File: src/rtl/mips32_fetch_stage_if.sv
`default_nettype none
// ============================================================================
// mips32_fetch_stage_if : imem bus, ID handshake and redirect/halt bundle
// Revision 1.0
// ============================================================================
interface mips32_fetch_stage_if #(
  parameter int ADDR_W = 32
);
  logic              imem_req;
  logic [ADDR_W-1:0] imem_addr;
  logic              imem_gnt;
  logic              imem_rvalid;
  logic [31:0]       imem_rdata;
  logic              if_valid;
  logic              if_ready;
  logic [31:0]       if_instr;
  logic [ADDR_W-1:0] if_npc;
  logic              br_taken;
  logic [ADDR_W-1:0] br_target;
  logic              wb_halt;
  logic              halted;

  modport master (
    output imem_req, imem_addr, if_valid, if_instr, if_npc, halted,
    input  imem_gnt, imem_rvalid, imem_rdata, if_ready, br_taken, br_target, wb_halt
  );

  modport slave (
    input  imem_req, imem_addr, if_valid, if_instr, if_npc, halted,
    output imem_gnt, imem_rvalid, imem_rdata, if_ready, br_taken, br_target, wb_halt
  );
endinterface
`default_nettype wire

File: src/rtl/mips32_fetch_stage.sv
`default_nettype none
// ============================================================================
// mips32_fetch_stage : MIPS32 IF stage with prefetch FIFO and branch squash
// Revision 1.0
// ============================================================================
module mips32_fetch_stage #(
  parameter int                ADDR_W   = 32,
  parameter int                DEPTH    = 4,
  parameter int                MAX_OUT  = 2,
  parameter logic [ADDR_W-1:0] RESET_PC = '0
) (
  input  wire logic            clk1,
  input  wire logic            rst,
  mips32_fetch_stage_if.master fs
);
  localparam int                C_PTR_W   = $clog2(DEPTH);
  localparam int                C_CNT_W   = $clog2(DEPTH + 1);
  localparam logic [C_CNT_W:0]  C_DEPTH   = (C_CNT_W + 1)'(DEPTH);
  localparam logic [C_CNT_W-1:0] C_MAX_OUT = C_CNT_W'(MAX_OUT);
  localparam logic [5:0]        C_OP_HLT  = 6'h3F;

  logic [ADDR_W-1:0]  r_pc;
  logic [ADDR_W-1:0]  r_resp_pc;
  logic [C_CNT_W-1:0] r_out;
  logic [C_CNT_W-1:0] r_drop;
  logic [C_CNT_W-1:0] r_count;
  logic [C_PTR_W-1:0] r_wr;
  logic [C_PTR_W-1:0] r_rd;
  logic               r_hlt_seen;
  logic               r_halted;
  logic [31:0]        r_mem_instr [DEPTH];
  logic [ADDR_W-1:0]  r_mem_npc   [DEPTH];

  logic w_rsp_keep;
  logic w_rsp_hlt;
  logic w_credit;
  logic w_req;
  logic w_gnt;
  logic w_valid;
  logic w_pop;

  // An arriving HLT blocks issue in the same cycle so nothing past it is requested.
  assign w_rsp_keep = fs.imem_rvalid & (r_drop == '0) & ~fs.br_taken;
  assign w_rsp_hlt  = w_rsp_keep & (fs.imem_rdata[31:26] == C_OP_HLT);
  assign w_credit   = ({1'b0, r_count} + {1'b0, r_out} - {1'b0, r_drop}) < C_DEPTH;
  assign w_req      = ~rst & ~r_halted & ~r_hlt_seen & ~fs.br_taken & ~w_rsp_hlt &
                      (r_out < C_MAX_OUT) & w_credit;
  assign w_gnt      = w_req & fs.imem_gnt;
  assign w_valid    = ~rst & (r_count != '0) & ~fs.br_taken & ~r_halted;
  assign w_pop      = w_valid & fs.if_ready;

  assign fs.imem_req  = w_req;
  assign fs.imem_addr = r_pc;
  assign fs.if_valid  = w_valid;
  assign fs.if_instr  = r_mem_instr[r_rd];
  assign fs.if_npc    = r_mem_npc[r_rd];
  assign fs.halted    = r_halted;

  always_ff @(posedge clk1) begin
    if (rst) begin
      r_pc       <= RESET_PC;
      r_resp_pc  <= RESET_PC;
      r_out      <= '0;
      r_drop     <= '0;
      r_count    <= '0;
      r_wr       <= '0;
      r_rd       <= '0;
      r_hlt_seen <= 1'b0;
      r_halted   <= 1'b0;
      for (int i = 0; i < DEPTH; i++) begin
        r_mem_instr[i] <= '0;
        r_mem_npc[i]   <= '0;
      end
    end else begin
      if (fs.wb_halt) begin
        r_halted <= 1'b1;
      end
      if (fs.br_taken) begin
        // Everything still in flight after this cycle's response is stale.
        r_pc       <= fs.br_target;
        r_resp_pc  <= fs.br_target;
        r_count    <= '0;
        r_wr       <= '0;
        r_rd       <= '0;
        r_hlt_seen <= 1'b0;
        r_out      <= r_out - C_CNT_W'(fs.imem_rvalid);
        r_drop     <= r_out - C_CNT_W'(fs.imem_rvalid);
      end else begin
        if (w_gnt) begin
          r_pc <= r_pc + 1'b1;
        end
        r_out <= r_out + C_CNT_W'(w_gnt) - C_CNT_W'(fs.imem_rvalid);
        if (fs.imem_rvalid && (r_drop != '0)) begin
          r_drop <= r_drop - 1'b1;
        end
        if (w_rsp_keep) begin
          r_mem_instr[r_wr] <= fs.imem_rdata;
          r_mem_npc[r_wr]   <= r_resp_pc + 1'b1;
          r_wr              <= r_wr + 1'b1;
          r_resp_pc         <= r_resp_pc + 1'b1;
        end
        if (w_rsp_hlt) begin
          r_hlt_seen <= 1'b1;
        end
        if (w_pop) begin
          r_rd <= r_rd + 1'b1;
        end
        r_count <= r_count + C_CNT_W'(w_rsp_keep) - C_CNT_W'(w_pop);
      end
    end
  end
endmodule
`default_nettype wire

File: src/flat_wrapper.sv
// flat-port wrapper written by rule: the top's interface ports become plain ports
module mips32_fetch_stage_flat 
#(
  parameter int                ADDR_W   = 32,
  parameter int                DEPTH    = 4,
  parameter int                MAX_OUT  = 2,
  parameter logic [ADDR_W-1:0] RESET_PC = '0
)
  (clk1, rst, fs_imem_req, fs_imem_addr, fs_if_valid, fs_if_instr, fs_if_npc, fs_halted, fs_imem_gnt, fs_imem_rvalid, fs_imem_rdata, fs_if_ready, fs_br_taken, fs_br_target, fs_wb_halt);
  mips32_fetch_stage_if #(.ADDR_W(ADDR_W)) fs_i ();
  input  wire logic clk1;
  input  wire logic rst;
  output wire logic [$bits(fs_i.imem_req)-1:0] fs_imem_req;
  output wire logic [$bits(fs_i.imem_addr)-1:0] fs_imem_addr;
  output wire logic [$bits(fs_i.if_valid)-1:0] fs_if_valid;
  output wire logic [$bits(fs_i.if_instr)-1:0] fs_if_instr;
  output wire logic [$bits(fs_i.if_npc)-1:0] fs_if_npc;
  output wire logic [$bits(fs_i.halted)-1:0] fs_halted;
  input wire logic [$bits(fs_i.imem_gnt)-1:0] fs_imem_gnt;
  input wire logic [$bits(fs_i.imem_rvalid)-1:0] fs_imem_rvalid;
  input wire logic [$bits(fs_i.imem_rdata)-1:0] fs_imem_rdata;
  input wire logic [$bits(fs_i.if_ready)-1:0] fs_if_ready;
  input wire logic [$bits(fs_i.br_taken)-1:0] fs_br_taken;
  input wire logic [$bits(fs_i.br_target)-1:0] fs_br_target;
  input wire logic [$bits(fs_i.wb_halt)-1:0] fs_wb_halt;
  assign fs_imem_req = fs_i.imem_req;
  assign fs_imem_addr = fs_i.imem_addr;
  assign fs_if_valid = fs_i.if_valid;
  assign fs_if_instr = fs_i.if_instr;
  assign fs_if_npc = fs_i.if_npc;
  assign fs_halted = fs_i.halted;
  assign fs_i.imem_gnt = fs_imem_gnt;
  assign fs_i.imem_rvalid = fs_imem_rvalid;
  assign fs_i.imem_rdata = fs_imem_rdata;
  assign fs_i.if_ready = fs_if_ready;
  assign fs_i.br_taken = fs_br_taken;
  assign fs_i.br_target = fs_br_target;
  assign fs_i.wb_halt = fs_wb_halt;
  mips32_fetch_stage #(.ADDR_W(ADDR_W), .DEPTH(DEPTH), .MAX_OUT(MAX_OUT), .RESET_PC(RESET_PC)) u_core (.clk1(clk1), .rst(rst), .fs(fs_i));
endmodule
File: config.mk
export PLATFORM = ihp-sg13g2
export DESIGN_NAME = mips32_fetch_stage_flat
export DESIGN_NICKNAME = d
export VERILOG_FILES = /design/src/rtl/mips32_fetch_stage_if.sv /design/src/rtl/mips32_fetch_stage.sv /design/src/flat_wrapper.sv
export SDC_FILE = /design/constraint.sdc
export NUM_CORES = 1
export LEC_CHECK = 0
export ABC_CLOCK_PERIOD_IN_PS = 2600
export BUFFER_PORTS_ARGS = -buffer_cell sg13g2_buf_1
export CAP_MARGIN = 5
export CORE_AREA = 20 20 274 378
export DETAILED_ROUTE_END_ITERATION = 10
export DIE_AREA = 0 0 294 398
export MAX_ROUTING_LAYER = Metal4
export PLACE_DENSITY = 0.6
export RECOVER_POWER = 25
export SLEW_MARGIN = 15
export SYNTH_ARGS = -nofsm -noshare
export SYNTH_HDL_FRONTEND = slang
export SYNTH_SLANG_ARGS = --single-unit
export TNS_END_PERCENT = 10
File: constraint.sdc
create_clock -name clk1 -period 2.6 [get_ports clk1]
set_input_delay 0.52 -clock clk1 [delete_from_list [all_inputs] [get_ports clk1]]
set_output_delay 0.52 -clock clk1 [all_outputs]
set_load 0.005 [all_outputs]
==> metrics.json <==
{
  "run_status": {
    "status": "completed"
  },
  "final_layout": {
    "area_delta_synth_final_pct": 19.7,
    "antenna_cells": 0,
    "layout.area.seq_mm2": 0.0165,
    "n_fill_cell": 5499,
    "nNetsFinal": 2404,
    "drive_gt1_frac": 0.0368,
    "multi_input_comb_area_mm2": 0.0127
  },
  "floorplan": {
    "rows": 94,
    "boundaryPins": 170,
    "die_area_mm2": 0.117,
    "die_h_um": 398,
    "tap_cells": 0,
    "design.core.area_mm2": 0.0901,
    "die_w_um": 294,
    "start_util": 0.346
  },
  "grt": {
    "grt_pass1_wl_mm": 101,
    "grtUsageTotal": 0.100,
    "number_of_antenna_violations_at_the_first_check_in_global_routing": 0,
    "grt_pass1_vias": 14300,
    "largest_net_degree_at_the_start_of_global_routing": 9,
    "gr-total-overflow": 0
  },
  "clocking": {
    "numCtsBuffers": 52,
    "cts_tree": "built",
    "cts_max_level": 3,
    "cts-root-buf": "sg13g2_buf_16",
    "clk_pin_slew_ns": 0.02,
    "postCtsResizedCells": 0,
    "cts_hold_buffers_added": 0,
    "postCtsSetupBuffers": 0,
    "cts.sinks": 337,
    "ctsLongestPathBuffers": 3,
    "clk-insertion-delay-late_ns": 0.28
  },
  "setup_path": {
    "worst_setup_path_start_kind": "flip-flop",
    "cp_data_required_time_ns": 2.08,
    "critical_path.top_delay_family": "compound AO/OA/AOI/OAI gates",
    "worstPathArrival_ns": 1.78,
    "cp_slowest_stage_delay_ns": 0.35,
    "setup.worst_path.class": "reg -> out",
    "worstPathMaxFanout": 7,
    "cp_slowest_cell": "sg13g2_a221oi_1",
    "critPathCaptureType": "output port",
    "critical_path.most_common_cell": "sg13g2_xnor2_1",
    "number_of_buffers_and_inverters_on_the_critical_path": 1,
    "crit_path_cell_chain": "xnor2_1 > xnor2_1 > nor2_1 > nor4_1 > a221oi_1 > a21oi_2 > buf_1"
  },
  "power": {
    "worst_ir_drop_vdd_mv": 5.27,
    "cellPowerDensity_mw_per_mm2": 341,
    "power.static_leakage_uw": 3.46
  },
  "placement": {
    "place_hpwl_mm": 51.8,
    "routabilityCongestion": 0.641,
    "io_buffers": 169
  },
  "timing": {
    "timing.max_slew.rel_slack": 0.788,
    "whs_ns": 0.283,
    "finalHoldViolCount": 0,
    "fin_setup_tns_ns": 0,
    "final_max_slew_viol_count": 0,
    "setup-violations-final": 0,
    "rsz0062_at_grt": "no",
    "finalClockSkew_ns": 0.00741,
    "worstMarginPinSlew_ns": 0.531,
    "fin_crit_sh": 0.883,
    "max_clock_freq_mhz": 435,
    "finalCriticalPeriod_ns": 2.30,
    "drv_fanout": 0
  },
  "synthesis": {
    "post_synth_instance_area_mm2": 0.0312,
    "netlist.area_leader.share": 0.529,
    "synth.yosys.seq_area_share": 0.529,
    "ys_dominant_reg_cell": "sg13g2_dfrbpq_1",
    "synthCells": 1771,
    "synth_largest_area_cell": "sg13g2_dfrbpq_1",
    "synth.avg_cell_area_um2": 17.6,
    "post_synth_cell_types": 36,
    "yosys-top-cells-area": "sg13g2_dfrbpq_1 53%, sg13g2_mux4_1 7.8%, sg13g2_o21ai_1 6.6%",
    "postSynthRegisterBits": 337,
    "post-synth-top-count-cell": "sg13g2_dfrbpq_1",
    "ys.warnings.count": 1,
    "synth.top_cells.by_count": "337 x sg13g2_dfrbpq_1, 266 x sg13g2_nand2_1, 228 x sg13g2_o21ai_1"
  },
  "drt": {
    "drtPass1Iterations": 4,
    "via_count": 13700,
    "avgRoutedWirePerCell_um": 28.1,
    "vias_per_cell": 5.84,
    "wl_mm": 65.6,
    "remaining_drc_errors": 0,
    "drt-initial-drc-count": 589,
    "number_of_routed_nets_with_antenna_violations": 0
  },
  "worst_hold_path": {
    "hold_class": "reg -> reg"
  },
  "job": {
    "max_cap_viols": 0
  }
}
-- worst register-to-register path: stages, from the launching register on --
cell and delay, ns:
sg13g2_dfrbpq_1 0.27, sg13g2_nand4_1 0.25, sg13g2_or3_1 0.23, sg13g2_or4_1 0.28, sg13g2_nor4_2 0.27, sg13g2_nand3_1 0.31, sg13g2_or2_1 0.18, sg13g2_xor2_1 0.22
sg13g2_o21ai_1 0.12
-- sequential cells by signal, indices dropped and copies added (netlist names), named ones only --
register and cells:
u_core.fs.halted 1, u_core.fs.imem_addr 32, u_core.r_count 3, u_core.r_drop 3, u_core.r_hlt_seen 1, u_core.r_mem_instr 128, u_core.r_mem_npc 128, u_core.r_out 3
u_core.r_rd 2, u_core.r_resp_pc 32, u_core.r_wr 2
-- through the flow --
step                power [µW]  std cells  instance area [µm²]  setup slack, ns   util
CTS                      12800       2338                37400            0.286  0.415
global placement          7880       2279                34700            0.304  0.386
global route             13000       2338                37300            0.158  0.414
finish                   12700       2338                37300            0.304  0.414
floorplan                 7680       2107                33600            0.587      -
detailed placement        7890       2279                34700            0.257  0.386
-- cell type report --
type,instances,area share
sequential,337,0.442
multi-input combinational,1179,0.340
timing repair buffer,367,0.0728
clock buffer,58,0.0705
tie,337,0.0655
inverter,59,0.00860
clock inverter,1,0.000146
-- final timing paths --
kind,slack [ns],startpoint,endpoint,cells after the start
max,0.30,u_core.r_count[1],fs_imem_req,7
max reg2reg,0.34,u_core.r_resp_pc[10],u_core.r_mem_npc[0][29],8
min,0.28,u_core.r_mem_npc[3][30],u_core.r_mem_npc[3][30],2
min reg2reg,0.28,u_core.r_mem_npc[3][30],u_core.r_mem_npc[3][30],2
-- cell families after synthesis --
family / count (synthesis) / synth area share
AOI/OAI and AO/OA: 385 / 0.117
and+or+nand+nor: 630 / 0.166
other: 1 / 0.000233
DFF: 337 / 0.529
xor gates and xnor gates: 100 / 0.0466
muxes: 64 / 0.0782
buffers and inverters: 254 / 0.0630
-- cells in the final DEF, fill, tap and decap left out, types with 2 or more instances in the layout --
cell type	instances
sg13g2_buf_1	351
sg13g2_nor2b_1	15
sg13g2_o21ai_1	228
sg13g2_a221oi_1	6
sg13g2_tiehi	337
sg13g2_or2_1	9
sg13g2_nor3_2	2
sg13g2_a22oi_1	51
sg13g2_buf_16	58
sg13g2_inv_1	60
sg13g2_nor3_1	30
sg13g2_buf_2	13
sg13g2_a21oi_1	94
sg13g2_nor4_1	10
sg13g2_a21o_1	3
sg13g2_and4_1	4
sg13g2_or3_1	3
sg13g2_mux4_1	64
sg13g2_nor2_2	6
sg13g2_buf_4	2
sg13g2_nand2b_1	16
sg13g2_nand3_1	107
sg13g2_dfrbpq_1	337
sg13g2_and3_1	6
sg13g2_xor2_1	32
sg13g2_a21oi_2	3
sg13g2_and2_1	15
sg13g2_nand4_1	14
sg13g2_nand3b_1	2
sg13g2_nor2_1	123
sg13g2_xnor2_1	68
sg13g2_nand2_1	266
-- per-layer routing --
layer,vias up,global-route usage,wire length [µm]
Metal1,7174,-,-
Metal2,6241,0.181,35100
Metal3,239,0.115,28900
Metal4,0,0.00126,1610
Metal5,-,-,0
-- power breakdown --
| group | total [µW] | switching [µW] | internal (µW) |
|---|---|---|---|
| Combinational | 585 | 378 | 206 |
| Sequential | 7250 | 78.0 | 7170 |
| Clock | 4880 | 1630 | 3240 |
| Total | 12700 | 2090 | 10600 |
(Power assumes the default switching activity.)
